`config.mk`:
```
export PLATFORM = ihp-sg13g2
export DESIGN_NAME = shift_sequencer
export DESIGN_NICKNAME = d
export VERILOG_FILES = /design/src/rtl/shift_sequencer.sv
export SDC_FILE = /design/constraint.sdc
export NUM_CORES = 1
export LEC_CHECK = 0
export BUFFER_PORTS_ARGS = -buffer_cell sg13g2_buf_4
export CORE_ASPECT_RATIO = 1.25
export CORE_MARGIN = 24
export CORE_UTILIZATION = 56
export CTS_BUF_LIST = sg13g2_buf_8
export DETAILED_ROUTE_END_ITERATION = 16
export PLACE_DENSITY = 0.86
export SYNTH_ARGS = -nofsm -noshare
export SYNTH_HDL_FRONTEND = slang
export SYNTH_SLANG_ARGS = --single-unit
```
`constraint.sdc`:
```
create_clock -name clk -period 1.5 [get_ports clk]
set_clock_uncertainty 0.15 [all_clocks]
set_input_delay 0.225 -clock clk [delete_from_list [all_inputs] [get_ports clk]]
set_output_delay 0.225 -clock clk [all_outputs]
set_load 0.005 [all_outputs]
```
`src/rtl/shift_sequencer.sv`:
```
// shift_sequencer: multi-cycle 16-bit shift controller stepping a 1-bit shifter once per clock.
// Optional SHIFT_SEQ_EARLY_EXIT_EN finishes as soon as further steps cannot change out.
module shift_sequencer #(
  parameter int AMT_W = 4
) (
  input  logic             clk,
  input  logic             reset_n,
  input  logic             start,
  input  logic [15:0]      ain,
  input  logic [1:0]       op,
  input  logic [AMT_W-1:0] amount,
  output logic [15:0]      out,
  output logic             busy,
  output logic             done,
  output logic             zero
);
  typedef enum logic [1:0] {IDLE, SHIFT, DONE} state_t;
  state_t state_q, state_d;
  logic [15:0] out_q, out_d;
  logic [1:0] op_q, op_d;
  logic [AMT_W-1:0] cnt_q, cnt_d;
  logic zero_q;
  logic fix_in, fix_cur;
  function automatic logic [15:0] step(input logic [15:0] v, input logic [1:0] o);
    return o == 2'b01 ? {v[14:0], 1'b0} :
           o == 2'b10 ? {1'b0, v[15:1]} :
           o == 2'b11 ? {v[15], v[15:1]} : v;
  endfunction
  // Values that every further step of this op leaves unchanged.
  function automatic logic fixed(input logic [15:0] v, input logic [1:0] o);
    return v == 16'h0000 || (o == 2'b11 && v == 16'hFFFF);
  endfunction
`ifdef SHIFT_SEQ_EARLY_EXIT_EN
  assign fix_in  = fixed(ain, op);
  assign fix_cur = fixed(out_q, op_q);
`else
  assign fix_in  = 1'b0;
  assign fix_cur = 1'b0;
`endif
  always_comb begin
    state_d = state_q;
    out_d   = out_q;
    op_d    = op_q;
    cnt_d   = cnt_q;
    case (state_q)
      IDLE: if (start) begin
        out_d   = ain;
        op_d    = op;
        cnt_d   = amount;
        state_d = (amount == '0 || op == 2'b00 || fix_in) ? DONE : SHIFT;
      end
      SHIFT: if (fix_cur) state_d = DONE;
      else begin
        out_d   = step(out_q, op_q);
        cnt_d   = cnt_q - AMT_W'(1);
        state_d = cnt_q == AMT_W'(1) ? DONE : SHIFT;
      end
      default: state_d = IDLE;
    endcase
  end
  always_ff @(posedge clk) begin
    if (!reset_n) begin
      state_q <= IDLE;
      out_q   <= '0;
      op_q    <= '0;
      cnt_q   <= '0;
      zero_q  <= 1'b1;
    end else begin
      state_q <= state_d;
      out_q   <= out_d;
      op_q    <= op_d;
      cnt_q   <= cnt_d;
      zero_q  <= out_d == 16'h0000;
    end
  end
  assign out  = out_q;
  assign busy = state_q != IDLE;
  assign done = state_q == DONE;
  assign zero = zero_q;
endmodule

```
## After elaboration in Yosys (flattened, before gate mapping)

Cells that the tools add are included.

| operators by class | value |
|---|---|
| add/subtract/negate cells | 1 |
| equal/unequal tests | 7 |
| multiplexer cells | 11 |
| reduce and logical (&&, ||, !) cells | 9 |

Operator list:

| operator | count |
|---|---|
| $mux W16 | 3 |
| $pmux W16 S2 | 1 |
| $logic_not A16 Y1 | 1 |
| $mux W15 | 1 |
| $pmux W4 S2 | 1 |
| $eq A2 B2 Y1 const B | 3 |
| $mux W2 | 3 |
| $eq A2 B1 Y1 const B | 2 |
| $eq A4 B1 Y1 const B | 1 |
| $logic_not A2 Y1 | 2 |
| $logic_not A4 Y1 | 1 |
| $mux W4 | 1 |
| $pmux W2 S2 | 1 |
| $reduce_and A2 Y1 | 2 |
| $reduce_bool A2 Y1 | 2 |
| $sub A4 B1 Y4 const B | 1 |
| $ne A2 B2 Y1 const B | 1 |
| $logic_or A1 B1 Y1 | 1 |

| storage, ports and cells | value |
|---|---|
| flip-flop bits (word level) | 25 |
| input port bits | 25 |
| output and inout port bits | 19 |
| logic and storage cells | 33 |

## Logic depth before layout (Yosys ltp)

Gate-level depths: netlist (run 1).

| logic depth | value |
|---|---|
| word-level depth | 6 |
| gate-level depth with buffers | 8 |
| depth with buffers taken out | 6 |

## Least setup slack after synthesis (run 1)

No wires, ideal clock.

| timing | value |
|---|---|
| kind | register -> register |
| from | reg state_q[0] |
| to | reg zero_q, in the netlist zero |
| library setup time | 0.128 ns |
| data arrival time | 1.003 ns |
| data required time | 1.222 ns |
| path slack | 0.218 ns |
| stages on the path, launching flop included | 8 |
| buffers on the path | 1 |
| period minus slack after synthesis | 1.282 ns |
| path through | dfrbpq_1 > nor2_2 > and2_2 > buf_4 > a221oi_1 > and4_1 > nand4_1 > o21ai_1 |

| on the way | value |
|---|---|
| word-level cells in the longest chain between the ends | 3 |
| elaborated cells on any way between the ends | 4 |
| those cells by class | 1 x eq/ne; 1 x mux; 2 x reduce/logical |

RTL lines:

| what | line | text |
|---|---|---|
| start, declared | 18 | `state_t state_q, state_d;` |
| start signal, assigned | 69 | `state_q <= state_d;` |
| $eq A2 B1 Y1 or $logic_not A2 Y1 (tied branches) | 45 | `case (state_q)` |
| $pmux W16 S2 * | 45 |  |
| $logic_not A16 Y1 * | 73 | `zero_q <= out_d == 16'h0000;` |
| end signal, assigned | 67 | `zero_q <= 1'b1;` |
| end signal, assigned | 73 |  |
| end, declared | 22 | `logic zero_q;` |

Mark *: on every way between the ends. The rest lies on a longest branch, timed or not.
A chain may end at the register's enable or synchronous reset.

## Final worst setup path (run 1)

Ends and elaborated chain as after synthesis.

==> key figures, run 1 <==
Power
  • Total power: 0.00176 W
  • Cell Pwr Density: 443 mW/mm^2
  • Worst VDD drop: 5570 uV
  • Leak: 86.7 nW

STA
  • Tcrit/Tclk final: 0.954
  • Setup TNS: 0 ns
  • Setup violators final: 0
  • Fin crit period: 1.43 ns
  • Relative slew slack: 0.922
  • Actual slew at the worst max-slew pin: 0.194 ns
  • Final hold vios: 0
  • Final Slew Violations: 0
  • Achievable frequency: 699 MHz
  • Max-fanout violation count: 0

Worst setup path
  • Worst Path Buf+Inv: 1
  • Worst path arrival time: 1.29 ns
  • Data required, critical path: 1.36 ns
  • Crit Path Max Fanout: 7
  • CP max stage cell: dfrbpq_2
  • Kind of end point of the critical path: register
  • Critical path launch point type: register
  • Worst path top cell family by delay: simple AND/OR/NAND/NOR gates
  • CP cell instances: nor2b_2, buf_1, and3_1, a221oi_1, and4_1, nand4_1, o21ai_1
  • WS Path Type: reg -> reg
  • Max incr delay on CP: 0.22 ns

Synth
  • Top cell type's share of synthesized area: 0.409
  • Synth cell types: 34
  • Post-synth top cells: 25 x dfrbpq_1, 25 x nor2_1, 24 x nand3_1
  • Post-synthesis sequential area ratio: 0.409
  • Ys flop type: dfrbpq_1
  • Leading area contributor after synthesis: dfrbpq_1
  • Synthesized flop and latch total: 25
  • Ys Warns: 1
  • Synth top area cells: dfrbpq_1 41%, nand3_1 7.3%, a21oi_1 6.1%
  • Synth Instances: 208
  • Syn_area_per_cell: 14.4 um^2
  • Netlist Area Pre-Place: 0.00300 mm^2

Final layout
  • Nets: 319
  • Synth-to-Final Area Change: 32.6%
  • Share of post-route cells with drive strength above 1: 0.220
  • Diodes inserted: 0
  • Fillers: 219

Floorplanning
  • IO Count: 44
  • Tap Count: 0
  • Core area: 0.00494 mm^2
  • Die span in x: 113 um
  • Die Ht: 130 um
  • Starting Density: 0.607
  • Row Count: 20
  • Die Footprint: 0.0147 mm^2

Global route
  • Initial antenna violation count: 0
  • Largest net degree at the start of global routing: 9
  • Vias in the first global route: 1714
  • GRT Util Overall: 0.0682
  • GRT overflow: 0
  • First-pass GRT wire length: 11200 um

Run
  • Max Cap Viol: 0

Clocking
  • CTS buffer count: 5
  • Sink count of the clock tree: 25
  • Later-pin clock latency in the skew report: 0.14 ns
  • Clock Path Buffers: 2
  • Worst-path clk slew: 0.03 ns
  • CTS Hold Buffers Added: 0
  • Htree depth: 2
  • CTS tree: built
  • CTS root buf: buf_8

Drt
  • Metal2 WL: 3640 um
  • WL final: 7300 um
  • Metal3 wire len: 3080 um
  • DRT antenna net count: 0
  • Drt first-iter violations: 187
  • # DRC: 0
  • Drt pass-1 iters: 4
  • Drt via density: 6.25
  • WL Metal4: 552 um
  • Top Layer Used: Metal5
  • Routed length per instance: 24.7 um
  • Via count: 1845

Place
  • Detailed placement HPWL: 6050 um
  • Port buffer count: 43
  • GP Congestion: 0.515

Status
  • Status: finished clean

Hold path
  • Worst hold path class: in -> reg
## per-layer routing
layer / track usage / up-vias
Metal1: - / 911
Metal2: 0.180 / 824
Metal3: 0.0988 / 107
Metal4: 0.00154 / 3
Metal5: 0 / -
## what timing repair did
action,4_1_cts,5_1_grt
gates resized for setup,0,9
setup buffers,0,2
setup endpoints to repair,0,8
## kinds of logic after synthesis
group,share of synthesized area
buffers and inverters,0.0751
other,0.00242
DFF,0.409
AOI/OAI and AO/OA,0.179
and+or+nand+nor,0.324
xor gates and xnor gates,0.00485
muxes,0.00606
## state kept, by name, indices dropped and copies added, names as in the netlist
signal   flops
zero         1
cnt_q        4
state_q      2
out         16
op_q         2
## per-stage QoR
step	instances	util	cell area [um^2]	worst slack, ns	hold WS, ns
after floorplan	232	-	3170	0.218	0.133
after global placement	285	0.768	3790	0.0469	0.161
after detailed placement	285	0.768	3790	0.0146	0.160
after CTS	293	0.795	3920	0.00451	0.0995
after global routing	295	0.805	3970	-0.0148	0.101
final	295	0.805	3970	0.0689	0.103
## power breakdown
group	total [W]	switching [W]	internal (W)
sequential	0.00101	0.0000438	0.000968
clock	0.000421	0.000169	0.000252
combinational	0.000326	0.000160	0.000166
total	0.00176	0.000372	0.00139
## worst paths after layout
check,startpoint,endpoint,slack [ns],cells after the start
max,state_q[0],zero,0.07,7
min,reset_n,cnt_q[0],0.10,2
max reg2reg,state_q[0],zero,0.07,7
min reg2reg,cnt_q[2],cnt_q[2],0.17,2
## final cells by class
type	count	area (um^2)	area share
inverter	9	50.8	0.0128
clock buffer	5	118	0.0297
sequential	25	1230	0.310
timing repair buffer	68	829	0.209
clock inverter	3	16.3	0.00411
tie	25	181	0.0457
multi-input combinational	160	1550	0.389
## placed cells by master, fill, tap and decap left out, types with 2 or more instances in the layout
cell type	Yosys	final
dfrbpq_1	25	22
nand3_1	24	24
nand3b_1	2	2
buf_2	2	4
nand2b_1	10	9
a22oi_1	14	14
buf_1	6	20
buf_4	3	43
o21ai_1	10	10
nor3_1	6	6
nor2b_1	7	7
and2_2	1	2
and2_1	5	4
buf_8	1	6
a21oi_1	20	20
nand2_1	9	9
nor2b_2	3	3
tiehi	1	25
and3_1	3	3
nor2_1	25	25
a21o_1	3	3
dfrbpq_2	0	3
inv_1	8	11
a221oi_1	5	5
nor4_1	5	5
Power figures use the tool's default switching activity.
==> run 2: changes to the inputs <==
--- a/config.mk
+++ b/config.mk
@@ -8,10 +8,10 @@
 export BUFFER_PORTS_ARGS = -buffer_cell sg13g2_buf_4
 export CORE_ASPECT_RATIO = 1.25
 export CORE_MARGIN = 24
-export CORE_UTILIZATION = 56
+export CORE_UTILIZATION = 50
 export CTS_BUF_LIST = sg13g2_buf_8
 export DETAILED_ROUTE_END_ITERATION = 16
-export PLACE_DENSITY = 0.86
+export PLACE_DENSITY = 0.81
 export SYNTH_ARGS = -nofsm -noshare
 export SYNTH_HDL_FRONTEND = slang
 export SYNTH_SLANG_ARGS = --single-unit
==> constraint.sdc (replaced) <==
create_clock -name clk -period 1.2 [get_ports clk]
set_clock_uncertainty 0.15 [all_clocks]
set_input_delay 0.18 -clock clk [delete_from_list [all_inputs] [get_ports clk]]
set_output_delay 0.18 -clock clk [all_outputs]
set_load 0.005 [all_outputs]
==> run 2 against run 1 <==
Compared with the run above: the flow now finishes with violations (negative setup slack); non-clock buffer count grew 59; first-iteration DRC count rose by 2.7%; power up 34%; count of clock-buffer cells in the layout did not move; utilization is 0.55 points higher; register-to-register slack worse by 0.19 ns; routed wire length up 18%; sequential power grew 25%.
==> key figures, run 2 (synthesis gave the netlist of run 1 again) <==
Clocking
  • CTS root buf: buf_8
  • CTS Hold Buffers Added: 0
  • Htree depth: 2
  • Worst-path clk slew: 0.03 ns
  • CTS buffer count: 5
  • CTS tree: built
  • Sink count of the clock tree: 25
  • Clock Path Buffers: 2
  • Later-pin clock latency in the skew report: 0.14 ns

Worst setup path
  • WS Path Type: reg -> reg
  • R2r endpoint: zero
  • Reg2reg setup slack: -0.12 ns
  • Kind of end point of the critical path: register
  • Worst path arrival time: 1.19 ns
  • FF-to-FF Start: state_q[0]
  • Crit Path Max Fanout: 7
  • Data required, critical path: 1.07 ns
  • Worst Reg-to-Reg Cells: 7
  • Critical path launch point type: register

Floorplanning
  • Die span in x: 117 um
  • IO Count: 44
  • Row Count: 22
  • Die Ht: 135 um
  • Tap Count: 0
  • Die Footprint: 0.0158 mm^2
  • Starting Density: 0.521
  • Core area: 0.00575 mm^2

STA
  • Relative slew slack: 0.926
  • Final Slew Violations: 0
  • Max-fanout violation count: 0
  • Setup ws final: -0.120 ns
  • Achievable frequency: 758 MHz
  • Fin crit period: 1.32 ns
  • Unrepaired setup endpoints after global routing: yes
  • Final hold vios: 0
  • Actual slew at the worst max-slew pin: 0.186 ns
  • Setup TNS: -0.243 ns
  • Tcrit/Tclk final: 1.10
  • Setup violators final: 6

Final layout
  • Fillers: 226
  • Synth-to-Final Area Change: 55.5%
  • Commonest non-fill, non-tap cell in the layout: buf_1
  • Final instance area: 0.00466 mm^2
  • Share of post-route cells with drive strength above 1: 0.277
  • Diodes inserted: 0
  • Most frequent cells in the layout: 64 x buf_1, 43 x buf_4, 25 x tiehi, 24 x nand3_1, 21 x dfrbpq_1
  • Nets: 378
  • Max reg flops: 16

Hold path
  • Hold Path End: zero
  • Worst hold path class: in -> reg
  • Hold path cells: 2
  • Worst hold start: reset_n

Place
  • Setup WS pre-CTS: -0.152 ns
  • Port buffer count: 43
  • Detailed placement HPWL: 6820 um
  • GP Congestion: 0.505
  • DP Area: 0.00421 mm^2

Power
  • Combinational Power Share: 0.240
  • Clk network pwr share: 0.225
  • Seq pwr share: 0.535
  • P_int: 0.00183 W
  • Cell Pwr Density: 505 mW/mm^2
  • Net Sw Power: 0.000521 W
  • Worst VDD drop: 7430 uV
  • Leak: 109 nW
  • Sw Share: 0.221
  • Total power: 0.00235 W

Global route
  • Largest net degree at the start of global routing: 9
  • GRT overflow: 0
  • First-pass GRT wire length: 12900 um
  • Initial antenna violation count: 0
  • GRT Util Overall: 0.0727
  • Vias in the first global route: 2034

Drt
  • Drt via density: 6.03
  • Routed length per instance: 24.2 um
  • Metal3 wire len: 3270 um
  • # DRC: 0
  • Drt pass-1 iters: 4
  • WL Metal4: 836 um
  • Via count: 2134
  • DRT antenna net count: 0
  • Drt first-iter violations: 192
  • WL final: 8570 um
  • Metal2 WL: 4450 um

Status
  • Status: finished with violations
  • Failing checks: negative setup slack

Run
  • Max Cap Viol: 0
[run 2: changes by cell type in the layout (fill, tap and decap cells not counted)]
cell,before,now
buf_1,20,64
buf_8,6,15
a21oi_1,20,12
a21oi_2,0,8
buf_2,4,10
nor2_1,25,20
nor2_2,1,6
nor3_1,6,4
nor3_2,0,2
nor4_1,5,3
nor4_2,1,3
dfrbpq_1,22,21
dfrbpq_2,3,4
[run 2: critical path: stages (launching register included)]
cell and delay [ns]:
dfrbpq_2 0.22, nor2b_2 0.13, buf_8 0.10, and3_1 0.07, a221oi_1 0.11, and4_1 0.20, nand4_1 0.11, o21ai_1 0.09
[run 2: power groups by stage]
stage / registers, W / logic (W) / clock network (W)
floorplan: 0.00126 / 0.000236 / 0
global placement: 0.00127 / 0.000454 / 0
detailed placement: 0.00127 / 0.000463 / 0
CTS: 0.00126 / 0.000498 / 0.000531
global route: 0.00127 / 0.000612 / 0.000563
finish: 0.00126 / 0.000566 / 0.000529
[run 2: what timing repair did]
| action | 4_1_cts | 5_1_grt |
|---|---|---|
| endpoints found under the hold margin | 0 | 0 |
| gates resized for setup | 13 | 30 |
| pin swaps | 11 | 17 |
| setup endpoints to repair | 14 | 23 |
| setup buffers | 10 | 11 |
[run 2: worst max path at each step]
stage	startpoint	endpoint	slack (ns)	cells after the start
after floorplan	op_q[1]	zero	-0.04	7
final	state_q[0]	zero	-0.12	7
after global routing	state_q[0]	zero	-0.21	6
after CTS	state_q[0]	zero	-0.1	8
after global placement	start	zero	-0.14	9
after detailed placement	start	zero	-0.15	9
[run 2: layout make-up]
cell class | instances | area (um^2) | share of cell area
multi-input cells | 160 | 1640 | 0.353
clock inverters | 3 | 16.3 | 0.00351
clock buffers | 5 | 118 | 0.0253
flip-flops and latches | 25 | 1230 | 0.265
inverters | 9 | 50.8 | 0.0109
repair buffers | 127 | 1420 | 0.304
tie cells | 25 | 181 | 0.0390
[run 2: through the flow]
stage                      util  cells  hold WS, ns
after global placement    0.733    336        0.170
after CTS                 0.780    353       0.0488
after floorplan               -    232       0.0954
final                     0.810    354       0.0501
after global routing      0.810    354       0.0552
after detailed placement  0.733    336        0.169
[run 2: metal layers]
| layer | vias to the layer above | track usage | part of all wire |
|---|---|---|---|
| Metal4 | 2 | 0.00151 | 0.098 |
| Metal5 | - | 0 | 0.0016 |
| Metal2 | 955 | 0.208 | 0.52 |
| Metal3 | 149 | 0.0967 | 0.38 |
| Metal1 | 1028 | - | - |
==> run 3: changes to the inputs <==
--- a/config.mk
+++ b/config.mk
@@ -8,10 +8,10 @@
 export BUFFER_PORTS_ARGS = -buffer_cell sg13g2_buf_4
 export CORE_ASPECT_RATIO = 1.25
 export CORE_MARGIN = 24
-export CORE_UTILIZATION = 50
+export CORE_UTILIZATION = 45
 export CTS_BUF_LIST = sg13g2_buf_8
 export DETAILED_ROUTE_END_ITERATION = 16
-export PLACE_DENSITY = 0.81
+export PLACE_DENSITY = 0.75
 export SYNTH_ARGS = -nofsm -noshare
 export SYNTH_HDL_FRONTEND = slang
 export SYNTH_SLANG_ARGS = --single-unit
==> run 3 against run 2 <==
Compared with the run above: critical endpoint unchanged; sequential share of layout area shrank 0.61 points; final area up 2.4%; largest power group unchanged; the run still ends with negative setup slack unresolved; highest routed layer unchanged; global-route usage decreased by 0.062 points; fmax fell by 5.1%; routed wire length is 5.2% higher.
==> key figures, run 3 (synthesis gave the netlist of run 1 again) <==
Floorplanning
  • Tap Count: 0
  • Die Footprint: 0.0168 mm^2
  • Starting Density: 0.472
  • Die Ht: 139 um
  • Core area: 0.00634 mm^2
  • Row Count: 23
  • IO Count: 44
  • Die span in x: 121 um

STA
  • Actual slew at the worst max-slew pin: 0.227 ns
  • Final hold vios: 0
  • Final Slew Violations: 0
  • Relative slew slack: 0.909
  • Tcrit/Tclk final: 1.16
  • Unrepaired setup endpoints after global routing: yes
  • Fin crit period: 1.39 ns
  • Setup violators final: 13
  • Setup ws final: -0.191 ns
  • Achievable frequency: 719 MHz
  • Max-fanout violation count: 0
  • Setup TNS: -0.676 ns

Drt
  • WL final: 9020 um
  • Routed length per instance: 24.9 um
  • Metal3 wire len: 3400 um
  • Drt pass-1 iters: 4
  • Drt via density: 6.05
  • DRT antenna net count: 0
  • WL Metal4: 814 um
  • Via count: 2197
  • # DRC: 0
  • Drt first-iter violations: 219
  • Metal2 WL: 4810 um

Place
  • Detailed placement HPWL: 7000 um
  • Placed cells: 339
  • GP Congestion: 0.491
  • Setup WS pre-CTS: -0.184 ns
  • Port buffer count: 43

Worst setup path
  • Kind of end point of the critical path: register
  • R2r endpoint: zero
  • WS Path Type: reg -> reg
  • Crit Path Max Fanout: 6
  • Data required, critical path: 1.07 ns
  • Critical path launch point type: register
  • CP cell instances: buf_8, nor2_2, buf_1, buf_8, nand3_1, nand3_1, nor4_2, nand4_1, o21ai_1
  • Worst path arrival time: 1.26 ns
  • Max incr delay on CP: 0.22 ns
  • Reg2reg setup slack: -0.19 ns
  • CP max stage cell: dfrbpq_2
  • FF-to-FF Start: state_q[0]
  • Worst Reg-to-Reg Cells: 9

Hold path
  • Hold Path End: zero
  • Hold path cells: 2
  • Worst hold path class: in -> reg
  • Worst hold start: reset_n

Global route
  • Initial antenna violation count: 0
  • Metal2 Usage GRT: 0.200
  • Vias in the first global route: 1985
  • GRT overflow: 0
  • Layer carrying the most global-route usage: Metal2
  • GRT Util Overall: 0.0721
  • Largest net degree at the start of global routing: 9
  • GR Layer Usage Metal3: 0.0992
  • First-pass GRT wire length: 13300 um
  • GR Layer Usage Metal4: 0

Final layout
  • Final core area utilization: 0.752
  • Share of post-route cells with drive strength above 1: 0.287
  • Fillers: 299
  • Max reg flops: 16
  • Most frequent cells in the layout: 71 x buf_1, 44 x buf_4, 25 x tiehi, 24 x nand3_1, 21 x dfrbpq_1
  • Nets: 387
  • Synth-to-Final Area Change: 59.2%
  • Non-Filler Instances: 363
  • Diodes inserted: 0
  • Commonest non-fill, non-tap cell in the layout: buf_1

Clocking
  • CTS buffer count: 5
  • Sink count of the clock tree: 25
  • CTS Hold Buffers Added: 0
  • Later-pin clock latency in the skew report: 0.15 ns
  • Htree depth: 2
  • Worst-path clk slew: 0.03 ns
  • CTS tree: built
  • CTS root buf: buf_8
  • Clock Path Buffers: 2

Status
  • Status: finished with violations
  • Failing checks: negative setup slack

Power
  • Worst VDD drop: 6400 uV
  • Leak: 136 nW
  • Cell Pwr Density: 502 mW/mm^2

Run
  • Max Cap Viol: 0
run 3: area by class of cell:
class / count / area (um^2) / share of cell area
Multi-Input combinational cell: 160 / 1660 / 0.348
Timing Repair Buffer: 136 / 1510 / 0.317
Sequential cell: 25 / 1230 / 0.258
Tie cell: 25 / 181 / 0.0381
Clock buffer: 5 / 118 / 0.0247
Inverter: 9 / 50.8 / 0.0107
Clock inverter: 3 / 16.3 / 0.00342
run 3: power by group:
part / switching (W) / total [W] / internal, W
sequential: 0.0000488 / 0.00126 / 0.00121
combinational: 0.000272 / 0.000604 / 0.000333
clock: 0.000216 / 0.000531 / 0.000315
total: 0.000536 / 0.00239 / 0.00186
run 3: worst max path at each step:
stage	startpoint	endpoint	slack (ns)	cells past startpoint
6_report	state_q[0]	zero	-0.19	9
5_1_grt	state_q[0]	zero	-0.24	9
4_1_cts	state_q[0]	zero	-0.17	7
3_5_place_dp	state_q[0]	zero	-0.18	7
3_3_place_gp	start	zero	-0.14	8
2_1_floorplan	op_q[1]	zero	-0.04	7
run 3: layer usage:
| metal | share of wire | vias up |
|---|---|---|
| Metal5 | 0.00033 | - |
| Metal4 | 0.090 | 2 |
| Metal3 | 0.38 | 143 |
| Metal2 | 0.53 | 998 |
| Metal1 | - | 1054 |
run 3: through the flow:
step | hold slack [ns] | area (um^2) | power (W)
2_1_floorplan | 0.0954 | 3180 | 0.00149
3_3_place_gp | 0.161 | 4270 | 0.00174
3_5_place_dp | 0.163 | 4270 | 0.00175
4_1_cts | 0.0436 | 4570 | 0.00233
5_1_grt | 0.0456 | 4770 | 0.00249
6_report | 0.0516 | 4770 | 0.00239
run 3: what timing repair did:
action,4_1_cts,5_1_grt
resized for setup,14,27
endpoints found under the setup margin,15,22
setup buffers,12,9
pin swaps,19,15
gates cloned,0,0
run 3: worst max-delay path: cells and delay by family, from the launching register on:
family / cells / cell delay [ns]
AOI/OAI and AO/OA: 1 / 0.10
and+or+nand+nor: 5 / 0.54
buffers and inverters: 3 / 0.25
DFF: 1 / 0.22
